`src/rtl/cook_timer_ctrl_pkg.sv`:
```
// cook_timer_ctrl_pkg: shared state encoding and motor drive constants
package cook_timer_ctrl_pkg;
    typedef enum logic [1:0] {
        ST_IDLE  = 2'd0,
        ST_RUN   = 2'd1,
        ST_PAUSE = 2'd2,
        ST_DONE  = 2'd3
    } state_t;
    localparam logic [1:0] MOTOR_FWD = 2'b10;
    localparam logic [1:0] MOTOR_OFF = 2'b00;
endpackage

```
`src/rtl/cook_timer_ctrl_pwm_gen.sv`:
```
// cook_timer_ctrl_pwm_gen: magnetron PWM with level-selected duty; frame counter parked at 0 while disabled
module cook_timer_ctrl_pwm_gen #(
    parameter int PERIOD = 100,
    parameter int LEVELS = 4
) (
    input  logic                       clk,
    input  logic                       rst,
    input  logic                       en,
    input  logic [$clog2(LEVELS)-1:0]  level,
    output logic                       pwm
);
    localparam int PW = (PERIOD > 1) ? $clog2(PERIOD) : 1;
    logic [PW-1:0] cnt;
    logic [31:0]   duty;
    // frame counter runs 0..PERIOD-1 only while enabled, so every run starts on a frame boundary
    always_ff @(posedge clk) begin
        if (rst || !en) cnt <= '0;
        else cnt <= (cnt == PW'(PERIOD - 1)) ? '0 : cnt + PW'(1);
    end
    // high-time threshold; the top level reaches a full frame
    always_comb duty = (32'(level) + 32'd1) * 32'(PERIOD) / 32'(LEVELS);
    assign pwm = en && (32'(cnt) < duty);
endmodule

```
`src/rtl/cook_timer_ctrl.sv`:
```
// cook_timer_ctrl: microwave cook FSM with second divider, saturating countdown, done timer and PWM power control
module cook_timer_ctrl
    import cook_timer_ctrl_pkg::*;
#(
    parameter int TICK_CYCLES = 100_000_000,
    parameter int MAX_SEC     = 5999,
    parameter int ADD_STEP    = 30,
    parameter int NUM_LEVELS  = 4,
    parameter int PWM_PERIOD  = 100,
    parameter int DONE_SEC    = 3,
    parameter int TIME_W      = 13
) (
    input  logic                          clk,
    input  logic                          rst,
    input  logic                          sw0,
    input  logic                          btn_add,
    input  logic                          btn_start,
    input  logic                          btn_stop,
    input  logic                          btn_level,
    output logic [TIME_W-1:0]             remain_sec,
    output logic [$clog2(NUM_LEVELS)-1:0] level,
    output logic                          pwm_out,
    output logic [1:0]                    motor_dir,
    output logic                          led_done,
    output logic                          busy
);
    localparam int LW = $clog2(NUM_LEVELS);
    localparam int CW = (TICK_CYCLES > 1) ? $clog2(TICK_CYCLES) : 1;
    localparam int DW = $clog2(DONE_SEC + 1);
    state_t            state, state_nx;
    logic [TIME_W-1:0] sec, sec_nx, sec_add, sec_run;
    logic [TIME_W:0]   sum;
    logic [LW-1:0]     lvl, lvl_nx;
    logic [CW-1:0]     tick, tick_nx, tick_inc;
    logic [DW-1:0]     dcnt, dcnt_nx;
    logic              wrap, do_start, do_add, do_level, any_btn;

    assign do_start = btn_start && !btn_stop;
    assign do_add   = btn_add && !btn_stop && !btn_start;
    assign do_level = btn_level && !btn_stop && !btn_start && !btn_add;
    assign any_btn  = btn_add || btn_start || btn_stop || btn_level;
    assign sum      = {1'b0, sec} + (TIME_W + 1)'(ADD_STEP);
    assign sec_add  = (sum > (TIME_W + 1)'(MAX_SEC)) ? TIME_W'(MAX_SEC) : sum[TIME_W-1:0];
    assign sec_run  = do_add ? sec_add : sec;
    assign wrap     = tick == CW'(TICK_CYCLES - 1);
    assign tick_inc = wrap ? '0 : tick + CW'(1);

    // state and datapath registers; reset restores the top power level
    always_ff @(posedge clk) begin
        if (rst) begin
            state <= ST_IDLE;
            sec   <= '0;
            lvl   <= LW'(NUM_LEVELS - 1);
            tick  <= '0;
            dcnt  <= '0;
        end else begin
            state <= state_nx;
            sec   <= sec_nx;
            lvl   <= lvl_nx;
            tick  <= tick_nx;
            dcnt  <= dcnt_nx;
        end
    end

    // next state: one prioritised button action per cycle, countdown on tick wrap, power switch overrides all
    always_comb begin
        state_nx = state;
        sec_nx   = sec;
        lvl_nx   = lvl;
        tick_nx  = tick;
        dcnt_nx  = dcnt;
        case (state)
            ST_IDLE: begin
                tick_nx = '0;
                dcnt_nx = '0;
                if (do_start) begin
                    if (sec != '0) state_nx = ST_RUN;
                end else if (do_add) begin
                    sec_nx = sec_add;
                end else if (do_level) begin
                    lvl_nx = (lvl == LW'(NUM_LEVELS - 1)) ? '0 : lvl + LW'(1);
                end
            end
            ST_RUN: begin
                if (btn_stop) begin
                    state_nx = ST_PAUSE;
                end else begin
                    tick_nx = tick_inc;
                    sec_nx  = wrap ? sec_run - TIME_W'(1) : sec_run;
                    if (wrap && sec_run == TIME_W'(1)) state_nx = ST_DONE;
                end
            end
            ST_PAUSE: begin
                if (btn_stop) begin
                    state_nx = ST_IDLE;
                    sec_nx   = '0;
                    tick_nx  = '0;
                end else if (do_start) begin
                    state_nx = ST_RUN;
                end else if (do_add) begin
                    sec_nx = sec_add;
                end
            end
            ST_DONE: begin
                if (any_btn) begin
                    state_nx = ST_IDLE;
                    tick_nx  = '0;
                    dcnt_nx  = '0;
                end else begin
                    tick_nx = tick_inc;
                    if (wrap) begin
                        dcnt_nx  = (dcnt == DW'(DONE_SEC - 1)) ? '0 : dcnt + DW'(1);
                        state_nx = (dcnt == DW'(DONE_SEC - 1)) ? ST_IDLE : ST_DONE;
                    end
                end
            end
        endcase
        if (!sw0) begin
            state_nx = ST_IDLE;
            sec_nx   = '0;
            tick_nx  = '0;
            dcnt_nx  = '0;
        end
    end

    cook_timer_ctrl_pwm_gen #(
        .PERIOD(PWM_PERIOD),
        .LEVELS(NUM_LEVELS)
    ) u_pwm (
        .clk  (clk),
        .rst  (rst),
        .en   (state == ST_RUN),
        .level(lvl),
        .pwm  (pwm_out)
    );

    assign remain_sec = sec;
    assign level      = lvl;
    assign motor_dir  = (state == ST_RUN) ? MOTOR_FWD : MOTOR_OFF;
    assign led_done   = state == ST_DONE;
    assign busy       = (state == ST_RUN) || (state == ST_PAUSE);
endmodule

```
`config.mk`:
```
export PLATFORM = asap7
export DESIGN_NAME = cook_timer_ctrl
export DESIGN_NICKNAME = d
export VERILOG_FILES = /design/src/rtl/cook_timer_ctrl_pkg.sv /design/src/rtl/cook_timer_ctrl_pwm_gen.sv /design/src/rtl/cook_timer_ctrl.sv
export SDC_FILE = /design/constraint.sdc
export NUM_CORES = 1
export LEC_CHECK = 0
export BUFFER_PORTS_ARGS = -buffer_cell BUFx2_ASAP7_75t_R
export CORE_UTILIZATION = 30
export CORNER = WC
export DETAILED_ROUTE_END_ITERATION = 7
export HOLD_SLACK_MARGIN = 5.0
export MAX_ROUTING_LAYER = M5
export PLACE_DENSITY = 0.51
export REMOVE_ABC_BUFFERS = 1
export SLEW_MARGIN = 5
export SYNTH_ARGS = -nofsm -noshare
export SYNTH_HDL_FRONTEND = slang
export SYNTH_SLANG_ARGS = --single-unit
export TNS_END_PERCENT = 5
```
`constraint.sdc`:
```
# times in ps, capacitances in fF
create_clock -name clk -period 750 [get_ports clk]
set_input_delay 75 -clock clk [delete_from_list [all_inputs] [get_ports clk]]
set_output_delay 75 -clock clk [all_outputs]
set_load 1 [all_outputs]
```
; Yosys cells after proc, flatten, opt, wreduce, memory -nomap -nowiden
; Index checks and enable logic that the tools add are counted.
[classes]
n_addsub = 7
div_mod_pow = 0
mul = 1
shifts = 0
bitwise_logic = 3
eq_ne = 15
mux = 28
n_lt_le_gt_ge = 2
n_reduce_logical = 28
[op_table]
columns = op, n
row1 = 2-to-1 mux 27 bit, 4
row2 = one-hot mux 27 bit (4 select lines), 1
row3 = 2-to-1 mux 13 bit, 6
row4 = one-hot mux 13 bit (3 select lines), 1
row5 = "multiplier 32 x 5 -> 30 bit, second input constant", 1
row6 = < comparator 7 x 30 -> 1 bit, 1
row7 = 2-to-1 mux 2 bit, 14
row8 = "adder 27 x 1 -> 27 bit, second input constant", 1
row9 = "equality test 27 bit, second input constant", 1
row10 = "adder 13 x 5 -> 14 bit, second input constant", 1
row11 = "greater-than comparator 14 x 13 -> 1 bit, second input constant", 1
row12 = "equality test 13 x 1 -> 1 bit, second input constant", 1
row13 = nonzero test 13 bit, 1
row14 = "subtractor 13 x 1 -> 13 bit, second input constant", 1
row15 = "equality test 2 bit, second input constant", 4
row16 = logical AND 1 bit, 8
row17 = "inequality test 2 bit, second input constant", 4
row18 = one-hot mux 2 bit (4 select lines), 1
row19 = "adder 7 x 1 -> 7 bit, second input constant", 1
row20 = "equality test 7 bit, second input constant", 1
row21 = "inequality test 3 bit, second input constant", 2
row22 = AND reduction 2 bit, 3
row23 = logical OR 1 bit, 5
row24 = AND reduction 5 bit, 1
row25 = other kinds (12), 19
[totals]
memories = 0
rom_bits = 0
word_cells = 90
ff_bits = 53
ram_bits = 0
inputBits = 7
latch_bits = 0

; Longest topological paths before layout
; Gate-level depths: netlist (run 1).
[depth]
ltp_word = 9
depth_mapped = 11
mapped_depth_nobuf = 7

; By module
; Synthesis (run 1) repeated with hierarchy kept, for this count alone.
[unflattened]
cells_unflattened = 445
hier_area_um2 = 53.348
[modules_own_cells]
columns = module, n_inst, cells_per_inst, area_per_inst_um2
row1 = cook_timer_ctrl, 1, 400, 47.298
row2 = cook_timer_ctrl_pwm_gen, 1, 45, 6.051

; Worst setup path after synthesis (run 1)
; OpenSTA, ideal clock, no wires.
[synth_path]
path_kind = register to register
start = register state[0]
end = register tick[24]
n_path_buf = 2
slack_ps = 194.9
arrival_time_ps = 527.5
stages_incl_launch_ff = 10
synth_period_minus_slack_ps = 555.1
path_cell_list = DFFHQNx1 INVx1 AND3x1 OR5x1 OR4x1 BUFx3 OR3x1 OAI21x1 OA211x2 BUFx2
[synth_between]
elab_chain_cells = 3
word_cells_on_any_way = 8
classes_between = 5 x eq/ne / 1 x mux / 2 x reduce/logical
[synth_lines]
columns = item, line_no
row1 = start: declaration, cook_timer_ctrl.sv:30  ; state_t state, state_nx;
row2 = start signal: assignment, cook_timer_ctrl.sv:57  ; state <= state_nx;
row3 = equality test 2 bit / equality test 2 x 1 -> 1 bit (equally long branches), cook_timer_ctrl.sv:72  ; case (state)
row4 = inequality test 2 bit (no source line), -
row5 = AND reduction 2 bit (no source line), -
row6 = end signal: assignment, cook_timer_ctrl.sv:60  ; tick <= tick_nx;
row7 = end: declaration, cook_timer_ctrl.sv:34  ; logic [CW-1:0] tick, tick_nx, tick_inc;
; Several ways; a longest one is shown, not always the timed one.
; A chain may end at the register's enable or synchronous reset.

; Final worst setup path (run 1)
[layout_path]
start = register state[1]
end = register tick[23]
; The elaborated chain is that of the path after synthesis.

==> flow_summary.yaml, run 1 <==
cts:
  postCtsSetupBuffers: 0
  clock_latency_ps: 89
  root_buffer: "BUFx4"
  cts_buffers: 5
  clk_pin_slew_ps: 49
  cts_buffer_depth: 2
  cts_tree: "done"
  htreeDepth: 2
  clock_sinks: 53
  ctsResizeCount: 0
  postCtsHoldBufs: 0
detailed_routing:
  drc: 0
  vias: 3771
  detail-route-antenna-nets: 0
  wl_per_cell_microns: 2.03
  avgViaCountPerCell: 7.24
  firstDrtPassIters: 4
  first_iter_violations: 156
  wl_microns: 1060
die:
  start_util_pct: 30.7
  die_h_microns: 15.2
  die_w_microns: 15.2
  ios: 27
  fp.dieArea_sq_um: 231
  coreArea_sq_um: 171
  rows: 48
critical_path:
  crit_type: "register to register"
  r2r_start: "state[1]"
  cp_max_fo: 11
  reg2reg_slack_ps: 117
  required_ps: 818
  crit_arrival_ps: 701
  rr_worst_depth: 7
  cp-start-kind: "register"
  reg2reg_to: "tick[23]"
  critical_path.startpoint: "state[1]"
  end_kind: "register"
cells_and_area:
  design_area_sq_um: 55.4
  area_growth_pct: 5.85
  drive_above_1_share_pct: 31.5
  layout.nets: 431
  n_antenna_cell: 0
  fill_cells: 797
pwr:
  combPwrFrac_pct: 11.7
  seqPwrFrac_pct: 58.7
  swShare_pct: 26.2
  p_leak_uw: 0.736
  p_clk_share_pct: 29.6
  power.density_nw_per_um2: 2060
  net-switching-power_uw: 29.9
  peakVddDrop_uv: 761
  p_int_uw: 83.5
grt:
  grt_pass1_vias: 3433
  grt_max_degree: 25
  grt-ovfl-total: 0
  grt_pass1_wl_microns: 1710
  grtUsageTotal_pct: 7.39
place:
  gp_congestion: 0.614
  dpl_cell_area_sq_um: 54.6
  hpwl_microns: 780
  io_buffer_count: 25
sta:
  fin_crit_sh_pct: 84.4
  finClkSkew_ps: 8.51
  relSlewSlack_pct: 20.7
  max_freq_mhz: 1580
  setup_viol: 0
  final-max-slew-violation-count: 0
  rsz0062_at_grt: "no"
  tns_ps: 0
  finalHoldViolCount: 0
  tightest_slew_ps: 254
  post-route-min-period_ps: 633
logic_synthesis:
  synth-seq-cells: 53
  syn_inst: 417
  avgSynthCellArea_sq_um: 0.126
  synth_warnings: 1
  synthesis.area_sq_um: 52.3
  yosysSeqAreaShare_pct: 29.5
  ys_types: 37
hold_path:
  worstHoldStart: "rst"
  whs_endpoint: "level[1]"
  hold_path_depth: 3
  hp-class: "input pin to register"
job:
  drv_cap: 0
status:
  status: "finished, final reports clean"
==> flip-flops by register name, summed over array words and instances, names as in the netlist <==
| register | flops |
|---|---|
| tick | 27 |
| dcnt | 2 |
| level | 2 |
| u_pwm.cnt | 7 |
| state | 2 |
| remain_sec | 13 |
==> cells by family after synthesis <==
| kind of cell | count (synthesis) | synth area share (%) |
|---|---|---|
| flops | 53 | 29.5 |
| other cells | 1 | 0.0836 |
| xor+xnor | 22 | 6.82 |
| simple gates | 180 | 32.9 |
| fa+ha+maj | 2 | 0.501 |
| buf+inv | 59 | 7.38 |
| compound gates | 100 | 22.8 |
==> cell type report <==
cell class / instances / area, sq um / area share [%]
Clock inverter: 2 / 0.175 / 0.316
Sequential cell: 53 / 15.5 / 27.9
Clock buffer: 6 / 0.583 / 1.05
Inverter: 32 / 1.40 / 2.53
Tap cell: 96 / 2.80 / 5.05
Multi-Input combinational cell: 304 / 33.0 / 59.5
Tie cell: 1 / 0.0437 / 0.0789
Timing Repair Buffer: 27 / 1.97 / 3.55
==> critical path, cell delays in order, from the launching register on <==
cell and delay, ps:
DFFHQNx1 143, INVx1 58, AND3x1 52, OR5x1 100, OR4x1 104, OR3x1 71, XOR2x2 56, AND2x2 28
==> metrics by stage <==
stage          hold slack (ps)  util (%)  power [uW]  setup slack [ps]  cells
6_report                  28.2      32.4         114               117    521
5_1_grt                   27.8      32.4         118              93.8    521
4_1_cts                   27.0      32.4         115               119    521
3_5_place_dp              98.2      32.0        83.3               124    513
3_3_place_gp              97.3      32.0        83.2               131    513
2_1_floorplan             94.5         -        80.3               108    390
==> metal layers <==
layer | global-route usage (%) | wire length [microns] | up-vias
M1 | - | - | 1504
M2 | 13.5 | 461 | 2117
M3 | 11.4 | 514 | 131
M4 | 1.36 | 63 | 19
M5 | 1.30 | 19 | 0
M6 | - | 0 | 0
M7 | - | 0 | -
==> power by group through the flow <==
stage	registers (uW)	logic [uW]	clock network [uW]
2_1_floorplan	69.9	10.4	0
3_3_place_gp	70.0	13.3	0
3_5_place_dp	70.0	13.3	0
4_1_cts	67.0	13.3	34.8
5_1_grt	67.1	14.0	36.9
6_report	67.0	13.3	33.8
==> cell usage after synthesis <==
| master | instances | share of area, % |
|---|---|---|
| AND2x2 | 24 | 4.0 |
| AND3x1 | 35 | 5.8 |
| AND4x1 | 10 | 1.9 |
| AND5x1 | 8 | 1.8 |
| AND5x2 | 1 | 0.56 |
| AO21x1 | 15 | 2.5 |
| AO221x1 | 5 | 1.4 |
| AO222x2 | 1 | 0.33 |
| AO22x1 | 1 | 0.25 |
| AO32x1 | 1 | 0.22 |
| AOI211x1 | 2 | 0.67 |
| AOI21x1 | 12 | 2.7 |
| AOI221x1 | 4 | 1.6 |
| BUFx2 | 17 | 2.4 |
| BUFx3 | 4 | 0.67 |
| BUFx6f | 6 | 1.7 |
| DFFHQNx1 | 53 | 30 |
| INVx1 | 32 | 2.7 |
| MAJx2 | 2 | 0.50 |
| NAND2x1 | 22 | 3.7 |
| NAND3x1 | 5 | 1.5 |
| NOR2x1 | 12 | 2.0 |
| NOR3x1 | 3 | 0.92 |
| OA211x2 | 15 | 3.3 |
| OA21x2 | 17 | 3.3 |
| OA22x2 | 4 | 1.1 |
| OA31x2 | 1 | 0.42 |
| OAI21x1 | 21 | 4.7 |
| OAI22x1 | 1 | 0.28 |
| OR2x2 | 15 | 2.5 |
| OR3x1 | 28 | 4.7 |
| OR4x1 | 12 | 2.3 |
| OR5x1 | 5 | 1.1 |
| TIELOx1 | 1 | 0.084 |
| XNOR2x1 | 3 | 1.0 |
| XNOR2x2 | 10 | 3.1 |
| XOR2x2 | 9 | 2.8 |
==> placed cells by master (no fill, tap or decap), types with 2 or more instances in the layout <==
cell type  count
DFFHQNx1      53
AND3x1        35
INVx1         32
OR3x1         28
BUFx2         28
AND2x2        24
NAND2x1       22
OAI21x1       21
OA21x2        17
AO21x1        15
OR2x2         15
OA211x2       15
NOR2x1        12
OR4x1         12
AOI21x1       12
AND4x1        10
XNOR2x2       10
XOR2x2         9
AND5x1         8
NAND3x1        5
OR5x1          5
AO221x1        5
BUFx4          5
OA22x2         4
AOI221x1       4
NOR3x1         3
XNOR2x1        3
MAJx2          2
AOI211x1       2
==> worst max path at each step <==
| stage | endpoint | slack (ps) | cells after the start |
|---|---|---|---|
| 2_1_floorplan | tick[23] | 108 | 7 |
| 3_3_place_gp | tick[23] | 131 | 7 |
| 3_5_place_dp | tick[23] | 124 | 7 |
| 4_1_cts | tick[23] | 119 | 7 |
| 5_1_grt | tick[23] | 94 | 7 |
| 6_report | tick[23] | 117 | 7 |
(Power assumes the default switching activity.)
==> inputs of run 2 (changes only) <==
--- a/config.mk
+++ b/config.mk
@@ -5,13 +5,14 @@
 export SDC_FILE = /design/constraint.sdc
 export NUM_CORES = 1
 export LEC_CHECK = 0
+export ABC_AREA = 1
 export BUFFER_PORTS_ARGS = -buffer_cell BUFx2_ASAP7_75t_R
 export CORE_UTILIZATION = 30
 export CORNER = WC
 export DETAILED_ROUTE_END_ITERATION = 7
 export HOLD_SLACK_MARGIN = 5.0
 export MAX_ROUTING_LAYER = M5
-export PLACE_DENSITY = 0.51
+export PLACE_DENSITY = 0.52
 export REMOVE_ABC_BUFFERS = 1
 export SLEW_MARGIN = 5
 export SYNTH_ARGS = -nofsm -noshare
==> constraint.sdc (replaced) <==
# times in ps, capacitances in fF
create_clock -name clk -period 550 [get_ports clk]
set_input_delay 55 -clock clk [delete_from_list [all_inputs] [get_ports clk]]
set_output_delay 55 -clock clk [all_outputs]
set_load 1 [all_outputs]
==> run 2 against run 1 <==
Synthesized cell count is 20% higher. Sequential cell count stayed put. Critical endpoint is now pwm_out. Clock-buffer cell count stayed put. Hold slack worse by 11 ps.
==> flow_summary.yaml, run 2 <==
status:
  status: "finished, final reports clean"
critical_path:
  cp_top_family: "compound AO/OA/AOI/OAI gates"
  slowest_delay_ps: 98
  path_buf_inv: 2
  cp_max_fo: 4
  crit_type: "register to primary output"
  required_ps: 495
  critPathMostFrequentCell: "AO21x1"
  reg2reg_to: "state[0]"
  crit_arrival_ps: 487
  crit_chain: "BUFx3, AO22x1, AO21x1, OA21x2, MAJx2, AO21x1, OA211x2, BUFx2"
  rr_worst_depth: 13
  reg2reg_slack_ps: 19
  cp-start-kind: "register"
  slowest_stage: "DFFHQNx1"
  end_kind: "primary output"
  r2r_start: "remain_sec[2]"
place:
  dpl.cell_count: 644
  hpwl_microns: 943
  gp_congestion: 0.612
  io_buffer_count: 25
logic_synthesis:
  async_flop_share_pct: 0
  synthesis.area_sq_um: 56.4
  synth_warnings: 1
  syn_inst: 499
  synth_top_cell_area_share_pct: 27.4
  synth_most_common_cell: "INVx1"
  synth_area_leaders: "DFFHQNx1 27%, NAND2x1 8.5%, AOI21x1 7.2%"
  avgSynthCellArea_sq_um: 0.113
  synth_top_area_cell: "DFFHQNx1"
  synth-seq-cells: 53
  yosys-top-cells-count: "66 x INVx1, 55 x NAND2x1, 53 x DFFHQNx1"
  ys_types: 38
  synth_ff_type: "DFFHQNx1"
  yosysSeqAreaShare_pct: 27.4
grt:
  grt_pass1_wl_microns: 1950
  grtUsageTotal_pct: 7.88
  grt_max_degree: 23
  grt_pass1_vias: 4013
  grt-ovfl-total: 0
sta:
  final-max-slew-violation-count: 0
  holdWs_ps: 17.1
  rsz0062_at_grt: "yes"
  max_freq_mhz: 1850
  post-route-min-period_ps: 542
  tns_ps: 0
  finClkSkew_ps: 7.16
  setup_viol: 0
  tightest_slew_ps: 173
  relSlewSlack_pct: 45.9
  fin_crit_sh_pct: 98.5
  finalHoldViolCount: 0
die:
  fp.dieArea_sq_um: 247
  rows: 50
  ios: 27
  start_util_pct: 30.6
  die_w_microns: 15.7
  die_h_microns: 15.7
  coreArea_sq_um: 184
cts:
  cts_tree: "done"
  clock_latency_ps: 89
  htreeDepth: 2
  clock_sinks: 53
  root_buffer: "BUFx4"
  cts_buffer_depth: 2
  cts_buffers: 5
  clk_pin_slew_ps: 48
cells_and_area:
  drive_above_1_share_pct: 29.9
  layout.nets: 565
  stdcell_count: 658
  fin_util_pct: 34.5
  final_cell_mix: "68 x BUFx2, 66 x INVx1, 55 x NAND2x1"
  n_antenna_cell: 0
  area_growth_pct: 13.0
  final_common_cell: "BUFx2"
  regMostFlops: "tick"
  fill_cells: 942
  largest_register_ffs: 27
detailed_routing:
  drt-m2-wl_microns: 512
  wl_m3_microns: 594
  route.m4.wl_microns: 58
  avgViaCountPerCell: 6.45
  vias: 4243
  firstDrtPassIters: 5
  first_iter_violations: 86
  detail-route-antenna-nets: 0
  wl_per_cell_microns: 1.81
  wl_microns: 1190
  drc: 0
job:
  drv_cap: 0
hold_path:
  hold_path_depth: 3
  worstHoldStart: "btn_stop"
  hp-class: "input pin to register"
  whs_endpoint: "state[0]"
pwr:
  p_leak_uw: 0.835
  power.density_nw_per_um2: 2710
  finalPower_uw: 172
  peakVddDrop_uv: 911
==> run 2: stage by stage <==
stage | setup slack (ps) | instance area [sq um]
finish | 8.29 | 63.7
global route | -7.17 | 63.7
CTS | 4.05 | 63.2
detailed placement | 9.64 | 62.4
global placement | 13.0 | 62.4
floorplan | -47.8 | 54.8
==> run 2: what timing repair did <==
action / 4_1_cts / 5_1_grt
setup buffers: 1 / 5
endpoints found under the setup margin: 1 / 15
endpoints found under the hold margin: 1 / 0
hold buffers: 1 / 0
resized for setup: 0 / 3
==> run 2: report_power, final <==
group / total, uW / switching [uW] / leakage [uW] / internal [uW]
registers: 92.3 / 1.19 / 0.135 / 91.0
clock network: 44.7 / 29.3 / 0.0110 / 15.3
logic: 35.5 / 20.5 / 0.689 / 14.4
total: 172 / 51.0 / 0.835 / 121
==> run 2: metal layers <==
layer  vias up  track usage [%]  part of all wire [%]
M1        1768                -                     -
M5           0             1.58                   2.3
M2        2303             13.9                    43
M6           0                -                     0
M3         150             12.4                    50
M7           -                -                     0
M4          22             1.38                   4.9
==> run 2: logic make-up after synthesis <==
group,Yosys count,synth area share (%)
AO/OA/AOI/OAI,131,25.4
AND/OR/NAND/NOR,213,36.2
other,1,0.0776
adder cells (fa/ha/maj),2,0.466
buffers and inverters,94,9.00
XOR/XNOR,5,1.42
flip-flops,53,27.4
==> run 2: final cells by class <==
cell class / instances / area [sq um] / area share, %
Multi-Input combinational cell: 351 / 35.9 / 56.3
Tap cell: 100 / 2.92 / 4.58
Timing Repair Buffer: 71 / 5.26 / 8.26
Tie cell: 1 / 0.0437 / 0.0687
Inverter: 75 / 3.47 / 5.45
Sequential cell: 53 / 15.5 / 24.3
Clock inverter: 1 / 0.102 / 0.160
Clock buffer: 6 / 0.583 / 0.916
==> run 2: how the worst max path moves through the flow <==
stage / startpoint / endpoint / slack [ps] / depth (start not counted)
6_report: level[1] / pwm_out / 8 / 8
5_1_grt: level[1] / pwm_out / -7 / 8
4_1_cts: u_pwm.cnt[0] / pwm_out / 4 / 9
3_5_place_dp: btn_stop / state[1] / 10 / 13
3_3_place_gp: remain_sec[1] / remain_sec[11] / 13 / 14
2_1_floorplan: state[0] / tick[18] / -48 / 10
==> run 2: worst reg2reg max path: cells and delay by family, from the launching register on <==
family	cells	stage delay (ps)
compound gates	3	59
buf+inv	2	70
flops	1	107
simple gates	8	278
==> inputs of run 3 (changes only) <==
--- a/config.mk
+++ b/config.mk
@@ -6,13 +6,15 @@
 export NUM_CORES = 1
 export LEC_CHECK = 0
 export ABC_AREA = 1
+export ABC_CLOCK_PERIOD_IN_PS = 550
 export BUFFER_PORTS_ARGS = -buffer_cell BUFx2_ASAP7_75t_R
-export CORE_UTILIZATION = 30
+export CORE_UTILIZATION = 55
 export CORNER = WC
 export DETAILED_ROUTE_END_ITERATION = 7
 export HOLD_SLACK_MARGIN = 5.0
 export MAX_ROUTING_LAYER = M5
-export PLACE_DENSITY = 0.52
+export PLACE_DENSITY = 0.81
+export RECOVER_POWER = 25
 export REMOVE_ABC_BUFFERS = 1
 export SLEW_MARGIN = 5
 export SYNTH_ARGS = -nofsm -noshare
==> run 3 against run 2 <==
Maximum frequency is 1.0% lower. Die area is 40% lower. Sequential power is 0.4% higher. Register-to-register slack worse by 10 ps. Critical endpoint unchanged. Non-clock buffer count is 8 lower. Sequential share of layout area is 0.50 points higher. Final cell count is 5.0% lower. Wire length is 12% lower. Worst setup slack worse by 5.7 ps. Critical path depth stayed put. Critical path type unchanged. Clock-buffer cell count stayed put. Largest cell class unchanged.
==> flow_summary.yaml, run 3 (synthesized netlist as in run 2, its figures left out) <==
die:
  fp.dieArea_sq_um: 147
  die_w_microns: 12.1
  ios: 27
  die_h_microns: 12.1
  rows: 37
  start_util_pct: 56.2
  coreArea_sq_um: 100
detailed_routing:
  detail-route-antenna-nets: 0
  first_iter_violations: 70
  wl_microns: 1050
  wl_m3_microns: 551
  wl_per_cell_microns: 1.68
  route.m4.wl_microns: 70
  firstDrtPassIters: 4
  drc: 0
  drt-m2-wl_microns: 404
  vias: 4218
  avgViaCountPerCell: 6.75
sta:
  relSlewSlack_pct: 48.7
  setup_viol: 0
  holdWs_ps: 13.4
  finClkSkew_ps: 12.6
  rsz0062_at_grt: "yes"
  max_freq_mhz: 1830
  finalHoldViolCount: 0
  post-route-min-period_ps: 547
  tightest_slew_ps: 164
  fin_crit_sh_pct: 99.5
  final-max-slew-violation-count: 0
grt:
  grt_pass1_vias: 3933
  grt_max_degree: 23
  grt-ovfl-total: 0
  grtUsageTotal_pct: 11.4
  grt_pass1_wl_microns: 1760
critical_path:
  crit_chain: "NAND2x1, MAJx2, AO21x1, OA21x2, MAJx2, AO21x1, OA211x2, BUFx2"
  crit_arrival_ps: 492
  path_buf_inv: 1
  cp-start-kind: "register"
  slowest_delay_ps: 125
  crit_type: "register to primary output"
  slowest_stage: "DFFHQNx1"
  required_ps: 495
  cp_top_family: "compound AO/OA/AOI/OAI gates"
  end_kind: "primary output"
  cp_max_fo: 5
cells_and_area:
  final_common_cell: "INVx1"
  layout.nets: 557
  design_area_sq_um: 62.4
  area_growth_pct: 10.7
  seqCellArea_sq_um: 15.5
  stdcell_count: 625
  regMostFlops: "tick"
  drive_above_1_share_pct: 29.0
  n_antenna_cell: 0
  multi_input_area_sq_um: 35.9
  fill_cells: 553
  final_cell_mix: "68 x INVx1, 64 x BUFx2, 55 x NAND2x1"
  fin_util_pct: 62.2
  largest_register_ffs: 27
pwr:
  combPwrFrac_pct: 20.5
  swShare_pct: 30.3
  seqPwrFrac_pct: 54.5
  net-switching-power_uw: 51.6
  p_clk_share_pct: 25.0
  p_leak_uw: 0.819
  peakVddDrop_uv: 1390
  power.density_nw_per_um2: 2730
  p_int_uw: 118
  finalPower_uw: 170
cts:
  cts_tree: "done"
  clock_latency_ps: 91
  htreeDepth: 2
  clock_sinks: 53
  root_buffer: "BUFx2"
  cts_buffers: 5
  clk_pin_slew_ps: 80
  cts_buffer_depth: 2
place:
  dpl_cell_area_sq_um: 60.5
  io_buffer_count: 25
  hpwl_microns: 833
  dpl.cell_count: 603
  gp_congestion: 0.657
hold_path:
  hp-class: "input pin to register"
job:
  drv_cap: 0
status:
  status: "finished, final reports clean"
run 3: path summary, 6_finish.rpt:
check	startpoint	cells past startpoint	slack, ps	end
max reg2reg	remain_sec[1]	11	9	remain_sec[5]
min reg2reg	tick[14]	1	78	tick[14]
max	level[0]	8	3	pwm_out
min	rst	4	13	level[0]
run 3: per-stage QoR:
stage | worst slack (ps) | TNS (ps)
final | 2.59 | 0
after global routing | -15.3 | -69.8
after CTS | -1.24 | -1.36
after global placement | 16.5 | 0
after detailed placement | 10.8 | 0
after floorplan | -47.8 | -369
run 3: layer usage:
metal  up-vias  track usage [%]  share of wire (%)
M7           -                -                  0
M6           0                -                  0
M5           0             1.75                2.0
M4          28             1.48                6.7
M3         168             18.8                 53
M2        2269             20.3                 39
M1        1753                -                  -
run 3: repair_timing:
| action | CTS | global route |
|---|---|---|
| gates resized for setup | 0 | 6 |
| hold buffers | 1 | 1 |
| endpoints found under the setup margin | 3 | 25 |
| endpoints found under the hold margin | 2 | 1 |
| setup buffers | 2 | 10 |
| pin swaps | 0 | 7 |
run 3: final cells by class:
class,count,share of cell area [%]
Clock buffer,6,0.771
Clock inverter,2,0.350
Inverter,75,5.49
Multi-Input combinational cell,351,57.6
Sequential cell,53,24.8
Tap cell,74,3.46
Tie cell,1,0.0701
Timing Repair Buffer,63,7.50
run 3: worst register-to-register path, stage by stage (launching register included):
cell and delay [ps]:
DFFHQNx1 114, NAND2x2 50, OAI21x1 26, AOI21x1 27
OAI21x1 44, OAI21x1 56, NOR3x1 53, NAND2x1 44
INVx1 30, AOI21x1 21, OA21x2 35, OA21x2 30
run 3: power groups by stage:
stage	Combinational, uW	Clock, uW	Sequential, uW
finish	34.9	42.6	92.7
global route	36.5	46.0	92.9
CTS	33.8	43.6	92.8
detailed placement	33.4	0	96.5
global placement	33.1	0	96.5
floorplan	26.7	0	96.6
